`config.mk`:
```
export PLATFORM = asap7
export DESIGN_NAME = mem_port_arbiter
export DESIGN_NICKNAME = d
export VERILOG_FILES = /design/src/rtl/mem_port_arbiter.sv
export SDC_FILE = /design/constraint.sdc
export NUM_CORES = 1
export LEC_CHECK = 0
export BUFFER_PORTS_ARGS = -buffer_cell BUFx4_ASAP7_75t_R
export CAP_MARGIN = 20
export CORE_MARGIN = 1
export CORE_UTILIZATION = 42
export CORNER = TC
export DETAILED_ROUTE_END_ITERATION = 10
export PLACE_DENSITY = 0.86
export SYNTH_ARGS = -nofsm -noshare
export SYNTH_HDL_FRONTEND = slang
export SYNTH_SLANG_ARGS = --single-unit
```
`constraint.sdc`:
```
# times in ps, capacitances in fF
create_clock -name clk -period 370 [get_ports clk]
set_input_delay 55.5 -clock clk [delete_from_list [all_inputs] [get_ports clk]]
set_output_delay 55.5 -clock clk [all_outputs]
set_load 5 [all_outputs]
```
`src/rtl/mem_port_arbiter.sv`:
```
// rtl/mem_port_arbiter.sv - fetch/load-store arbiter onto one fixed-latency memory port
module mem_port_arbiter #(
    parameter int ADDR_W     = 32,
    parameter int DATA_W     = 32,
    parameter int MEM_LAT    = 2,
    parameter int STARVE_MAX = 4
) (
    input  logic              clk,
    input  logic              reset,
    input  logic              if_req,
    input  logic [ADDR_W-1:0] if_addr,
    output logic              if_gnt,
    output logic              if_rvalid,
    output logic [DATA_W-1:0] if_rdata,
    input  logic              ls_req,
    input  logic              ls_we,
    input  logic [ADDR_W-1:0] ls_addr,
    input  logic [DATA_W-1:0] ls_wdata,
    output logic              ls_gnt,
    output logic              ls_rvalid,
    output logic [DATA_W-1:0] ls_rdata,
    input  logic              flush,
    output logic              mem_en,
    output logic              mem_we,
    output logic [ADDR_W-1:0] mem_addr,
    output logic [DATA_W-1:0] mem_wdata,
    input  logic [DATA_W-1:0] mem_rdata
);
    localparam int CNT_W = $clog2(STARVE_MAX + 1);
    localparam logic [CNT_W-1:0] STARVE_LIM = CNT_W'(STARVE_MAX);

    logic [CNT_W-1:0]   starve_cnt;
    logic               if_win;
    // Per-stage read tag: valid plus owner (1 = load/store, 0 = fetch)
    logic [MEM_LAT-1:0] tag_valid;
    logic [MEM_LAT-1:0] tag_ls;
    logic               exit_valid;
    logic               exit_ls;

    // Fetch takes the port when uncontested or once it has been starved long enough
    assign if_win = if_req && !flush && (!ls_req || starve_cnt == STARVE_LIM);
    assign if_gnt = !reset && if_win;
    assign ls_gnt = !reset && ls_req && !if_win;

    assign mem_en    = if_gnt | ls_gnt;
    assign mem_we    = ls_gnt & ls_we;
    assign mem_addr  = if_gnt ? if_addr : ls_addr;
    assign mem_wdata = ls_wdata;

    always_ff @(posedge clk) begin
        if (reset || flush || !if_req || if_gnt) begin
            starve_cnt <= '0;
        end else if (starve_cnt != STARVE_LIM) begin
            starve_cnt <= starve_cnt + CNT_W'(1);
        end
    end

    always_ff @(posedge clk) begin
        if (reset) begin
            tag_valid <= '0;
            tag_ls    <= '0;
        end else begin
            tag_valid[0] <= if_gnt | (ls_gnt & ~ls_we);
            tag_ls[0]    <= ls_gnt;
            for (int i = 1; i < MEM_LAT; i++) begin
                tag_valid[i] <= tag_valid[i-1] & ~(flush & ~tag_ls[i-1]);
                tag_ls[i]    <= tag_ls[i-1];
            end
        end
    end

    assign exit_valid = tag_valid[MEM_LAT-1];
    assign exit_ls    = tag_ls[MEM_LAT-1];

    // A flush also kills the fetch response leaving the pipe this cycle
    assign if_rvalid = !reset && exit_valid && !exit_ls && !flush;
    assign ls_rvalid = !reset && exit_valid && exit_ls;
    assign if_rdata  = mem_rdata;
    assign ls_rdata  = mem_rdata;
endmodule

```
`asap7_excerpts/config.mk`:
```
# From asap7/config.mk (excerpt)
# A value set with ?= is a default, which the design's own settings replace.
export DONT_USE_CELLS          = *x1p*_ASAP7* *xp*_ASAP7*
export DONT_USE_CELLS          += SDF* ICG*
export PLACE_DENSITY ?= 0.60
export MIN_ROUTING_LAYER       ?= M2
export MIN_CLK_ROUTING_LAYER   ?= M4
export MAX_ROUTING_LAYER       ?= M7
```
`asap7_excerpts/tech.lef`:
```
# From asap7/lef/asap7_tech_1x_201209.lef (excerpt)
LAYER M1
  TYPE ROUTING ;
  DIRECTION VERTICAL ;
  PITCH 0.036 ;
  WIDTH 0.018 ;
END M1
LAYER M2
  TYPE ROUTING ;
  DIRECTION HORIZONTAL ;
  WIDTH 0.018 ;
  PITCH 0.045 0.036 ;
END M2
LAYER M3
  TYPE ROUTING ;
  DIRECTION VERTICAL ;
  PITCH 0.036 ;
  WIDTH 0.018 ;
END M3
LAYER M4
  TYPE ROUTING ;
  DIRECTION HORIZONTAL ;
  PITCH 0.048 ;
  WIDTH 0.024 ;
END M4
LAYER M5
  TYPE ROUTING ;
  DIRECTION VERTICAL ;
  PITCH 0.048 ;
  WIDTH 0.024 ;
END M5
LAYER M6
  TYPE ROUTING ;
  DIRECTION HORIZONTAL ;
  PITCH 0.064 ;
  WIDTH 0.032 ;
END M6
LAYER M7
  TYPE ROUTING ;
  DIRECTION VERTICAL ;
  PITCH 0.064 ;
  WIDTH 0.032 ;
  TYPE ROUTING ;
  DIRECTION VERTICAL ;
END M7
# From asap7/lef/asap7sc7p5t_28_R_1x_220121a.lef (excerpt)
SITE asap7sc7p5t
  CLASS CORE ;
  SIZE 0.054 BY 0.270 ;
END asap7sc7p5t
```
`asap7_excerpts/setRC.tcl`:
```
# From asap7/setRC.tcl (excerpt)
# Resistance in kohm and capacitance in fF, per um of wire. Final timing uses extracted values instead.
set_layer_rc -layer M2 -resistance 4.62311E-02 -capacitance 1.84542E-01
set_layer_rc -layer M3 -resistance 3.63251E-02 -capacitance 1.53955E-01
set_layer_rc -layer M4 -resistance 2.03083E-02 -capacitance 1.89434E-01
set_layer_rc -layer M5 -resistance 1.93005E-02 -capacitance 1.71593E-01
set_layer_rc -layer M6 -resistance 1.18619E-02 -capacitance 1.76146E-01
set_layer_rc -layer M7 -resistance 1.25311E-02 -capacitance 1.47030E-01
set_wire_rc -signal -resistance 3.23151E-02 -capacitance 1.73323E-01
set_wire_rc -clock -resistance 5.13971E-02 -capacitance 1.44549E-01
```
`asap7_excerpts/cells.lib`:
```
/* Excerpt of the cell library that the flow read, with its values unchanged. Cells: for some kinds
   of gate, the type with the most instances after synthesis (run 1). Some cells of the worst setup
   path after synthesis (run 1) are included. Delay tables are given for some arcs of that path. The
   other tables are samples, cut to their first index points. Units and nominal conditions, the same
   in each file, are given once. Other cells, attributes and tables are omitted. */
/* asap7/lib/NLDM/asap7sc7p5t_AO_RVT_TT_nldm_211120.lib.gz */
library (asap7sc7p5t_AO_RVT_TT_nldm_211120) {
  delay_model : table_lookup;
  capacitive_load_unit (1,ff);
  leakage_power_unit : "1pW";
  time_unit : "1ps";
  voltage_unit : "1V";
  input_threshold_pct_fall : 50;
  input_threshold_pct_rise : 50;
  nom_temperature : 25;
  nom_voltage : 0.7;
  output_threshold_pct_fall : 50;
  output_threshold_pct_rise : 50;
  slew_lower_threshold_pct_fall : 10;
  slew_lower_threshold_pct_rise : 10;
  slew_upper_threshold_pct_fall : 90;
  slew_upper_threshold_pct_rise : 90;
  operating_conditions (PVT_0P7V_25C) {
    process : 1;
    temperature : 25;
    voltage : 0.7;
  }
  cell (AO221x2_ASAP7_75t_R) {
    area : 0.16038;
    leakage_power () {
      value : 168.177;
    }
    pin (Y) {
      direction : output;
      function : "(A1 * A2) + (B1 * B2) + (C)";
    }
    pin (A1) {
      direction : input;
      capacitance : 0.47135;
    }
    pin (A2) {
      direction : input;
      capacitance : 0.437134;
    }
    pin (B1) {
      direction : input;
      capacitance : 0.517559;
    }
    pin (B2) {
      direction : input;
      capacitance : 0.484716;
    }
    pin (C) {
      direction : input;
      capacitance : 0.481283;
    }
  }
}
/* asap7/lib/NLDM/asap7sc7p5t_INVBUF_RVT_TT_nldm_220122.lib.gz */
library (asap7sc7p5t_INVBUF_RVT_TT_nldm_211120) {
  power_lut_template (power_template_7x7_x1) {
    variable_1 : input_transition_time;
    variable_2 : total_output_net_capacitance;
  }
  cell (BUFx2_ASAP7_75t_R) {
    area : 0.0729;
    leakage_power () {
      value : 136.426;
    }
    pin (Y) {
      direction : output;
      function : "A";
      internal_power () {
        related_pin : "A";
        rise_power (power_template_7x7_x1) {
          index_1 ("5, 10");
          index_2 ("1.44, 2.88");
          values ( \
            "0.173793, 0.182104", \
            "0.170148, 0.177769" \
          );
        }
      }
    }
    pin (A) {
      direction : input;
      capacitance : 0.534279;
    }
  }
}
/* asap7/lib/NLDM/asap7sc7p5t_OA_RVT_TT_nldm_211120.lib.gz */
library (asap7sc7p5t_OA_RVT_TT_nldm_211120) {
  lu_table_template (delay_template_7x7_x1) {
    variable_1 : input_net_transition;
    variable_2 : total_output_net_capacitance;
  }
  power_lut_template (power_template_7x7_x1) {
    variable_1 : input_transition_time;
    variable_2 : total_output_net_capacitance;
  }
  cell (OA31x2_ASAP7_75t_R) {
    area : 0.2187;
    leakage_power () {
      value : 191.122;
    }
    pin (Y) {
      direction : output;
      function : "(A1 * B1) + (A2 * B1) + (A3 * B1)";
      internal_power () {
        related_pin : "B1";
        when : "(!A1 * !A2 * A3)";
        rise_power (power_template_7x7_x1) {
          index_1 ("5, 10");
          index_2 ("1.44, 2.88");
          values ( \
            "0.171926, 0.178345", \
            "0.169517, 0.176106" \
          );
        }
      }
    }
    pin (A1) {
      direction : input;
      capacitance : 0.881756;
    }
    pin (A2) {
      direction : input;
      capacitance : 0.886317;
    }
    pin (A3) {
      direction : input;
      capacitance : 1.06364;
    }
    pin (B1) {
      direction : input;
      capacitance : 0.5018;
    }
  }
  cell (OAI21x1_ASAP7_75t_R) {
    area : 0.11664;
    pin (Y) {
      direction : output;
      function : "(!A1 * !A2) + (!B)";
      timing () {
        related_pin : "A2";
        timing_sense : negative_unate;
        timing_type : combinational;
        cell_fall (delay_template_7x7_x1) {
          index_1 ("5, 10, 20, 40, 80, 160, 320");
          index_2 ("0.72, 1.44, 2.88, 5.76, 11.52, 23.04, 46.08");
          values ( \
            "7.93771, 10.0274, 14.1564, 22.3488, 38.6922, 71.3622, 136.674", \
            "9.15038, 11.2579, 15.4091, 23.6117, 39.9646, 72.624, 137.934", \
            "11.1191, 13.4981, 17.8524, 26.0543, 42.4635, 75.1129, 140.378", \
            "14.0621, 16.9359, 21.9755, 30.9006, 47.2554, 79.7916, 145.194", \
            "17.9028, 21.7487, 28.0838, 38.6772, 56.7831, 89.4328, 155.082", \
            "22.6691, 27.8013, 36.4449, 50.1675, 72.1214, 108.749, 174.267", \
            "28.2211, 35.3071, 47.0391, 65.5644, 94.2023, 138.655, 212.516" \
          );
        }
      }
    }
    pin (A1) {
      direction : input;
      capacitance : 1.1124;
    }
    pin (A2) {
      direction : input;
      capacitance : 0.952497;
    }
    pin (B) {
      direction : input;
      capacitance : 1.25069;
    }
  }
}
/* asap7/lib/NLDM/asap7sc7p5t_SEQ_RVT_TT_nldm_220123.lib */
library (asap7sc7p5t_SEQ_RVT_TT_nldm_220123) {
  lu_table_template (delay_template_7x7) {
    variable_1 : input_net_transition;
    variable_2 : total_output_net_capacitance;
  }
  cell (DFFHQNx1_ASAP7_75t_R) {
    area : 0.2916;
    pin (QN) {
      direction : output;
      function : "IQN";
      timing () {
        related_pin : "CLK";
        timing_sense : non_unate;
        timing_type : rising_edge;
        cell_fall (delay_template_7x7) {
          index_1 ("5, 10, 20, 40, 80, 160, 320");
          index_2 ("0.72, 1.44, 2.88, 5.76, 11.52, 23.04, 46.08");
          values ( \
            "45.3965, 50.6291, 58.9449, 71.3712, 92.0028, 130.155, 205.035", \
            "47.1353, 52.3665, 60.6831, 73.1098, 93.7363, 131.906, 206.78", \
            "50.4067, 55.6394, 63.9543, 76.3841, 97.0178, 135.181, 210.049", \
            "56.0443, 61.2689, 69.5821, 82.014, 102.663, 140.816, 215.688", \
            "63.7522, 69.0054, 77.3232, 89.7627, 110.403, 148.556, 223.446", \
            "74.2208, 79.4393, 87.7537, 100.194, 120.85, 159.017, 233.905", \
            "88.24, 93.4425, 101.744, 114.199, 134.848, 173.039, 247.907" \
          );
        }
      }
    }
    pin (CLK) {
      direction : input;
      capacitance : 0.474736;
    }
    pin (D) {
      direction : input;
      capacitance : 0.558822;
    }
    ff (IQN,IQNN) {
      clocked_on : "CLK";
      next_state : "!D";
    }
  }
}
/* asap7/lib/NLDM/asap7sc7p5t_SIMPLE_RVT_TT_nldm_211120.lib.gz */
library (asap7sc7p5t_SIMPLE_RVT_TT_nldm_211120) {
  cell (AND2x2_ASAP7_75t_R) {
    area : 0.08748;
    leakage_power () {
      value : 149.786;
    }
    pin (Y) {
      direction : output;
      function : "(A * B)";
    }
    pin (A) {
      direction : input;
      capacitance : 0.483326;
    }
    pin (B) {
      direction : input;
      capacitance : 0.526322;
    }
  }
}
```
Word level (Yosys, flattened, before mapping). Cells that the tools add are included.

Bitwise operators: 9. $add $sub $neg: 1. Eq/ne operators: 2. Reduce and logical (&&, ||, !) cells: 19. Multiplexer cells: 1.

Operators with widths (count): two-way mux 32 bit (1); logical AND 1 bit (9); zero test 1 bit (6); AND 1 bit (4); logical OR 1 bit (4); adder 3 x 1 -> 3 bit, second input constant (1); == test 3 bit, second input constant (1); != test 3 bit, second input constant (1); NOT 1 bit (3); OR 1 bit (2).

Bits of input ports: 134. Logic and storage cells: 35. Flip-flop bits (word level): 7. Output and inout bits: 134.

Depth between registers and ports, before layout. Gate-level depths: netlist (run 1).

Depth in word-level cells: 7. Gate-level depth with buffers: 5. Gate-level depth less buffers: 3.

Worst setup path after synthesis (run 1). No wires, ideal clock.

Kind: register to output. Start: reg starve_cnt[0]. End: out mem_addr[0]. Required time: 314.5 ps. Setup slack: 119.5 ps. Cell stages (with the launch flop): 5. Arrival time: 195.0 ps. Buffers on the path: 1. Cells stage by stage: DFFHQNx1 > NAND2x2 > OAI21x1 > BUFx6f > AO221x2.

Cells in the longest elaborated chain, start to end: 5.

Ends and longest elaborated chain: from (decl) (line 32) `logic [CNT_W-1:0] starve_cnt;`; from (signal assigned) (line 54) `starve_cnt <= starve_cnt + CNT_W'(1);`; == test 3 bit (line 41) `assign if_win = if_req && !flush && (!ls_req || starve_cnt == STARVE_LIM);`; logical OR 1 bit (line 41); logical AND 1 bit (line 41); logical AND 1 bit (line 42) `assign if_gnt = !reset && if_win;`; two-way mux 32 bit (line 47) `assign mem_addr = if_gnt ? if_addr : ls_addr;`; to (decl) (line 25) `output logic [ADDR_W-1:0] mem_addr,`.

Every way passes these cells.

Final worst setup path (run 1).
Start: reg starve_cnt[0]. End: out mem_addr[9].

The elaborated chain is that of the path after synthesis.

The excerpt's cells in the synthesized netlist (run 1).
Instances and area: BUFx2 (count 102, area 7.436 sq um); AND2x2 (count 36, area 3.149 sq um); OA31x2 (count 32, area 6.998 sq um); AO221x2 (count 32, area 5.132 sq um); DFFHQNx1 (count 7, area 2.041 sq um); OAI21x1 (count 2, area 0.233 sq um); types not in the excerpt (20) (count 81, area 9.390 sq um); total (count 292, area 34.380 sq um).

Slew, load and delay along the worst setup path after synthesis (run 1). No wires, ideal clock.

Kind: register to output. Clock arrival at the launching flip-flop: 0.0 ps.

Arcs: DFFHQNx1 (pins CLK->QN, edge in and out rise->fall, input transition 0.0 ps, fanout 5, load capacitance 5.01 fF, arc delay 66.4 ps, output arrival 66.4 ps); NAND2x2 (pins A->Y, edge in and out fall->rise, input transition 48.4 ps, fanout 4, load capacitance 2.61 fF, arc delay 26.4 ps, output arrival 92.8 ps); OAI21x1 (pins A2->Y, edge in and out rise->fall, input transition 27.4 ps, fanout 7, load capacitance 5.49 fF, arc delay 27.1 ps, output arrival 119.9 ps); BUFx6f (pins A->Y, edge in and out fall->fall, input transition 42.3 ps, fanout 10, load capacitance 4.71 fF, arc delay 29.2 ps, output arrival 149.1 ps); AO221x2 (pins A1->Y, edge in and out fall->fall, input transition 11.3 ps, fanout 1, load capacitance 5.00 fF, arc delay 45.9 ps, output arrival 195.0 ps).

Arrival time: 195.0 ps. Required time: 314.5 ps. Setup slack: 119.5 ps.

==> metrics.cfg, run 1 <==
[pwr]
power_uw = 145
power.density_nw_per_um2 = 3940
p_leak_nw = 29.8
ir_drop_v = 0.00116

[final_layout]
final_common_cell = BUFx4
stdcell_count = 346
multi_input_area_um2 = 20.6
layout-drive-gt1-share_pct = 80.0
register_area_um2 = 2.04
syn2layout_area_growth_pct = 6.83
final_area_um2 = 36.7
fillers = 416
nets = 415
utilization_pct = 45.7
diodes = 0
layout_common_cells = BUFx4 (107), AND2x2 (36), AND4x1 (33)

[route]
wl_um = 779
via_count = 2641
drtIter0Drc = 92
routedWlPerCell_um = 2.25
drt_pass1_iterations = 4
drc_errors = 0
drtAntennaViolNets = 0
viasPerCell = 7.63

[timing]
finalSetupViolCount = 0
hold_violations = 0
timing.final.crit_share_pct = 91.7
max_freq_mhz = 2950
tns_ps = 0
period_needed_ps = 339
tightest_slew_ps = 105
rsz0062_at_grt = false
maxSlewViolCount = 0
relSlewSlack_pct = 67.3
fin_skew_ps = 1.77

[clock_tree]
cts_sinks = 7
cts_buffer_depth = 2
htreeDepth = 1
ctsResizeCount = 0
cts_buffers = 3
cts-hold-fix-buffers = 0
clkTransAtPathRegs_ps = 15
clock_latency_ps = 37
cts_setup_buffers = 0
cts_tree = built
cts-root-buf = BUFx2

[synthesis]
syn_inst = 292
synthXorXnorAreaFrac_pct = 0.466
synth_seq_cells = 7
synth.distinct_cells = 26
synthSimpleGateAreaFrac_pct = 22.3
yosysSeqAreaShare_pct = 5.94
synth_fa_ha_area_share_pct = 0
synthesis.nets = 426
avgSynthCellArea_um2 = 0.118
synthArstFlopShare_pct = 0
yosys_warnings = 1
synth_comb_area_leader = compound AO/OA/AOI/OAI gates
yosys_most_used_dff = DFFHQNx1
syn_area_um2 = 34.4
synth_compound_area_share_pct = 37.2

[status]
status = complete, no violations

[worst_setup_path]
crit_path_end = mem_addr[9]
cp-end-kind = output pin
crit_start = starve_cnt[0]
crit_required_ps = 315
r2r_end = tag_valid[0]
r2r_start = starve_cnt[0]
path_class = reg2out
cp_max_fo = 32
worstPathArrival_ps = 284
setup.worst_path.start_class = flip-flop
r2r_slack_ps = 176
r2r_cells = 4

[floorplanning]
ios = 268
num_rows = 33
die_y_um = 11.0
core_area_um2 = 80.4
dieArea_um2 = 122
start_util_pct = 42.8
die_w_um = 11.0

[placed_design]
dp_hpwl_um = 576
port_buffers = 107
place_area_um2 = 36.4
gp_congestion = 0.521
dp_cells = 342

[global_route]
grt_pass1_vias = 2595
track_usage_pct = 7.41
overflow = 0
grt_max_degree = 36
grt_pass1_wl_mm = 1.20

[min_path]
hp-class = reg2reg

[run]
maxCapViolCount = 0

[power by group]
part           total [mW]  internal, mW  switching, mW
logic               0.102        0.0553         0.0464
registers          0.0237        0.0232       0.000537
clock network      0.0192        0.0109        0.00830
[sequential cells by signal, summed over array words and instances, names as in the netlist]
name	flops
tag_valid	2
tag_ls	2
starve_cnt	3
[worst min-delay path by stage]
stage / from / end / slack [ps] / cells past startpoint
after floorplan: tag_valid[0] / tag_valid[1] / 46 / 1
after global placement: tag_valid[0] / tag_valid[1] / 46 / 1
after detailed placement: tag_valid[0] / tag_valid[1] / 47 / 1
after CTS: tag_valid[0] / tag_valid[1] / 45 / 1
after global routing: tag_valid[0] / tag_valid[1] / 46 / 1
final: tag_valid[0] / tag_valid[1] / 45 / 1
[critical path, stage by stage, from the launching register on]
cell and delay [ps]:
DFFHQNx1 75, NAND2x2 18, OR2x2 60, AO221x2 54, BUFx4 32
[layer usage]
metal	share of wire, %	vias up	wire length, um	GRT usage, %
M1	-	961	-	-
M2	31	1276	243	13.3
M3	43	188	335	14.2
M4	12	168	97	3.75
M5	11	48	88	4.27
M6	1.8	0	14	1.67
M7	0	-	0	0
[stage by stage]
step                setup WS [ps]  hold WS [ps]
floorplan                     119          45.6
global placement             44.7          46.1
detailed placement           42.6          46.7
CTS                          33.7          44.9
global route                 22.2          46.2
finish                       30.8          45.2
[cells by family after synthesis]
kind of cell	count (synthesis)
flip-flops	7
XOR/XNOR	1
AO/OA/AOI/OAI	69
AND/OR/NAND/NOR	81
buffers and inverters	134
[Yosys cell counts (all sizes together) (2+ instances only)]
| library cell | instances | area share [%] |
|---|---|---|
| BUF | 127 | 33 |
| AND2 | 36 | 9.2 |
| AND4 | 33 | 9.8 |
| AO221 | 32 | 15 |
| OA31 | 32 | 20 |
| DFFHQN | 7 | 5.9 |
| INV | 7 | 1.6 |
| AND3 | 4 | 1.0 |
| OAI21 | 2 | 0.68 |
| OR2 | 2 | 0.51 |
| OR3 | 2 | 0.51 |
| OR4 | 2 | 0.59 |
[cell type report]
cell class              instances  area share [%]
clock buffers                   4           0.794
inverters                       7            1.51
multi-input cells             151            56.1
flip-flops and latches          7            5.56
well taps                      66            5.24
repair buffers                111            30.8
Power figures use the tool's default switching activity.
==> run 2: changes to the inputs <==
- CELL_PAD_IN_SITES_DETAIL_PLACEMENT: not set -> 1
- CELL_PAD_IN_SITES_GLOBAL_PLACEMENT: not set -> 2
- CORE_UTILIZATION: 42 -> 21
- PLACE_DENSITY: 0.86 -> 0.85
==> run 2 against run 1 <==
Net effect: total power grew 5.5%; register-to-register slack got worse by 7 ps; sequential share of layout area down 0.15 points; setup slack worse by 17 ps; global-route usage down 2.4 points; final cell count rose by 8.7%; first-iteration DRC count is 9.8% higher; critical path depth unchanged; cell area grew 2.8%; combinational power is essentially flat; maximum frequency fell by 4.8%; largest cell class unchanged; largest power group unchanged.
==> metrics.cfg, run 2 (synthesis results as in run 1) <==
[status]
status = complete, no violations

[min_path]
hp-start = tag_valid[0]
hold_depth = 1
whs_endpoint = tag_valid[1]
hp-class = reg2reg

[clock_tree]
clkTransAtPathRegs_ps = 13
cts_buffer_depth = 2
htreeDepth = 1
cts_tree = built
cts_setup_buffers = 0
cts_sinks = 7
cts-root-buf = BUFx4
cts_buffers = 3
cts-hold-fix-buffers = 0
ctsResizeCount = 0
clock_latency_ps = 46

[final_layout]
largest-register = starve_cnt
layout_common_cells = BUFx4 (110), AND2x2 (36), AND4x1 (33)
layout-drive-gt1-share_pct = 80.1
diodes = 0
register_area_um2 = 2.04
fillers = 810
final_common_cell = BUFx4
multi_input_area_um2 = 20.6
largest_register_ffs = 3
nets = 417
largestRegisters = starve_cnt x3, tag_ls x2, tag_valid x2
syn2layout_area_growth_pct = 9.80

[timing]
finalSetupViolCount = 0
max_freq_mhz = 2810
tns_ps = 0
maxSlewViolCount = 0
relSlewSlack_pct = 62.1
period_needed_ps = 356
whs_ps = 47.2
fin_skew_ps = 1.22
hold_violations = 0
timing.final.crit_share_pct = 96.3
rsz0062_at_grt = false
tightest_slew_ps = 121

[floorplanning]
die_y_um = 14.8
dieArea_um2 = 219
start_util_pct = 21.3
core_area_um2 = 162
die_w_um = 14.8
num_rows = 47
ios = 268

[global_route]
overflow = 0
grt_pass1_vias = 2653
grt_max_degree = 36
grt_pass1_wl_mm = 1.40
track_usage_pct = 5.04

[worst_setup_path]
cp_max_fo = 32
path_class = reg2out
worstPathArrival_ps = 301
r2r_cells = 4
r2r_slack_ps = 169
crit_required_ps = 315
r2r_start = starve_cnt[0]
crit_chain = NAND2x2 > OR2x2 > AO221x2 > BUFx4
cp-end-kind = output pin
cp_slowest_stage_delay_ps = 75
r2r_end = tag_valid[0]
critPathBufInv = 1
path_delay_family = flip-flops
cpMaxStageDelayCell = DFFHQNx1
setup.worst_path.start_class = flip-flop

[route]
drc_errors = 0
via_count = 2597
drtAntennaViolNets = 0
drt_pass1_iterations = 4
viasPerCell = 6.91
drtIter0Drc = 101
wl_um = 936
routedWlPerCell_um = 2.49

[run]
maxCapViolCount = 0

[pwr]
p_leak_nw = 30.0
power.density_nw_per_um2 = 4040
ir_drop_v = 0.000690

[placed_design]
dp_hpwl_um = 712
port_buffers = 107
gp_congestion = 0.524

## run 2: cell types whose count changed in the layout (fill, tap and decap cells not counted), sizes merged
cell | before | now
BUF | 115 | 117
## run 2: metal layers
layer | vias up | routed length (um) | global-route usage [%]
M1 | 965 | - | -
M2 | 1274 | 347 | 10.3
M3 | 158 | 418 | 9.94
M4 | 154 | 110 | 2.47
M5 | 46 | 53 | 1.52
M6 | 0 | 6 | 0.601
M7 | - | 0 | 0
## run 2: metrics by stage
step                      instance area [um2]  setup slack, ps  cells  utilization, %  power (mW)
after CTS                                37.7             19.4    376            23.3       0.154
after detailed placement                 37.4             54.7    372            23.1       0.128
after global placement                   37.4             59.2    372            23.1       0.127
after floorplan                          34.4              119    292               -       0.141
after global routing                     37.7             2.09    376            23.3       0.158
final                                    37.7             13.7    376            23.3       0.153
## run 2: worst reg2reg max path, stage by stage (launching register included)
cell	delay, ps
DFFHQNx1	73
NAND2x2	29
OAI21x1	15
BUFx3	35
AO32x2	44
## run 2: worst max-delay path by stage
stage / endpoint / slack [ps] / cells past startpoint / from
5_1_grt: mem_addr[30] / 2 / 4 / starve_cnt[0]
6_report: mem_addr[4] / 14 / 4 / starve_cnt[0]
3_3_place_gp: ls_gnt / 59 / 5 / if_req
4_1_cts: mem_addr[11] / 19 / 4 / starve_cnt[0]
2_1_floorplan: mem_addr[0] / 119 / 4 / starve_cnt[0]
3_5_place_dp: ls_gnt / 55 / 5 / if_req
## run 2: final cells by class
cell class,instances,share of cell area (%)
flip-flops and latches,7,5.41
repair buffers,113,30.3
clock buffers,4,1.00
well taps,94,7.26
inverters,7,1.47
multi-input cells,151,54.5
## run 2: where the power goes
| part | switching, mW | internal (mW) | leakage, nW |
|---|---|---|---|
| clock network | 0.00864 | 0.0171 | 0.426 |
| logic | 0.0475 | 0.0555 | 28.0 |
| registers | 0.000537 | 0.0232 | 1.56 |
==> run 3: changes to the inputs <==
- CORE_ASPECT_RATIO: not set -> 0.75
- SKIP_LAST_GASP: not set -> 1
==> run 3 against run 2 <==
Net effect: clock power decreased by 3%; global-route usage is 0.086 points lower; sequential power barely moved; critical path depth unchanged; largest power group unchanged; sequential share of layout area up 0.051 points; via count grew 2.2%; critical endpoint is now mem_addr[11].
==> metrics.cfg, run 3 (synthesis results as in run 1) <==
[clock_tree]
cts-hold-fix-buffers = 0
cts-root-buf = BUFx4
clock_latency_ps = 46
cts_buffers = 3
ctsResizeCount = 0
clkTransAtPathRegs_ps = 12
cts_buffer_depth = 2
htreeDepth = 1
cts_sinks = 7
cts_setup_buffers = 0
cts_tree = built

[floorplanning]
core_area_um2 = 159
start_util_pct = 21.6
die_y_um = 13.1
num_rows = 40
ios = 268
die_w_um = 16.8
dieArea_um2 = 219

[timing]
timing.final.crit_share_pct = 94.6
finalSetupViolCount = 0
tightest_slew_ps = 111
maxSlewViolCount = 0
relSlewSlack_pct = 65.5
period_needed_ps = 350
rsz0062_at_grt = false
max_freq_mhz = 2860
tns_ps = 0
fin_skew_ps = 0.946
hold_violations = 0

[worst_setup_path]
worstPathArrival_ps = 295
setup.worst_path.start_class = flip-flop
cp_max_fo = 32
r2r_slack_ps = 173
crit_required_ps = 315
cp-end-kind = output pin
path_class = reg2out
r2r_cells = 4

[global_route]
grt_pass1_wl_mm = 1.40
overflow = 0
grt_pass1_vias = 2699
grt_max_degree = 36
track_usage_pct = 4.96

[min_path]
hold_depth = 1
hp-class = reg2reg

[final_layout]
diodes = 0
largest_register_ffs = 3
layout-drive-gt1-share_pct = 80.1
largest-register = starve_cnt
layout_common_cells = BUFx4 (110), AND2x2 (36), AND4x1 (33)
final_common_cell = BUFx4
fillers = 783
largestRegisters = starve_cnt x3, tag_ls x2, tag_valid x2
register_area_um2 = 2.04
multi_input_area_um2 = 20.6
nets = 417
syn2layout_area_growth_pct = 8.78

[route]
drtAntennaViolNets = 0
m4_length_um = 122
routedWlPerCell_um = 2.58
drt_pass1_iterations = 4
via_count = 2654
wl_m2_um = 384
drtIter0Drc = 76
wl_um = 933
viasPerCell = 7.33
m3_length_um = 362
drc_errors = 0

[status]
status = complete, no violations

[pwr]
ir_drop_v = 0.00105
power.density_nw_per_um2 = 4070
power_uw = 152
p_leak_nw = 30.1

[placed_design]
gp_congestion = 0.515
dp_hpwl_um = 701
port_buffers = 107

[run]
maxCapViolCount = 0

## run 3: cell count changes in the layout (fill, tap and decap cells not counted)
cell    change
BUFx6f      +1
BUFx3       -1
## run 3: metal layers
metal | vias up | share of wire, % | global-route usage (%)
M7 | - | 0 | 0
M6 | 0 | 1.4 | 0.929
M5 | 59 | 5.4 | 1.21
M4 | 125 | 13 | 2.79
M3 | 186 | 39 | 8.40
M2 | 1319 | 41 | 11.4
M1 | 965 | - | -
## run 3: path summary, 6_finish.rpt
path	start	to
setup reg to reg	starve_cnt[0]	tag_valid[0]
hold / removal	tag_valid[0]	tag_valid[1]
setup / recovery	starve_cnt[0]	mem_addr[11]
hold reg to reg	tag_valid[0]	tag_valid[1]
## run 3: power by group
group | internal, mW | total (mW) | switching (mW)
Clock | 0.0171 | 0.0250 | 0.00795
Sequential | 0.0233 | 0.0238 | 0.000534
Combinational | 0.0557 | 0.103 | 0.0475
## run 3: worst max-delay path, stage by stage (launching register included)
cell and delay (ps):
DFFHQNx1 72, NAND2x2 29, OR2x2 66, AO221x2 45, BUFx4 30
## run 3: layout make-up
class	count	area share, %
clock buffers	4	1.01
inverters	7	1.48
multi-input cells	151	55.0
flip-flops and latches	7	5.46
well taps	80	6.24
repair buffers	113	30.8
## run 3: stage by stage
step                setup slack [ps]  hold slack [ps]  utilization [%]  cells  instance area (um2)
floorplan                        119             45.6                -    292                 34.4
global placement                55.0             46.6             23.3    358                 37.0
detailed placement              54.3             46.8             23.3    358                 37.0
CTS                             17.4             47.0             23.5    362                 37.4
global route                    6.57             48.3             23.5    362                 37.4
finish                          19.9             46.6             23.5    362                 37.4
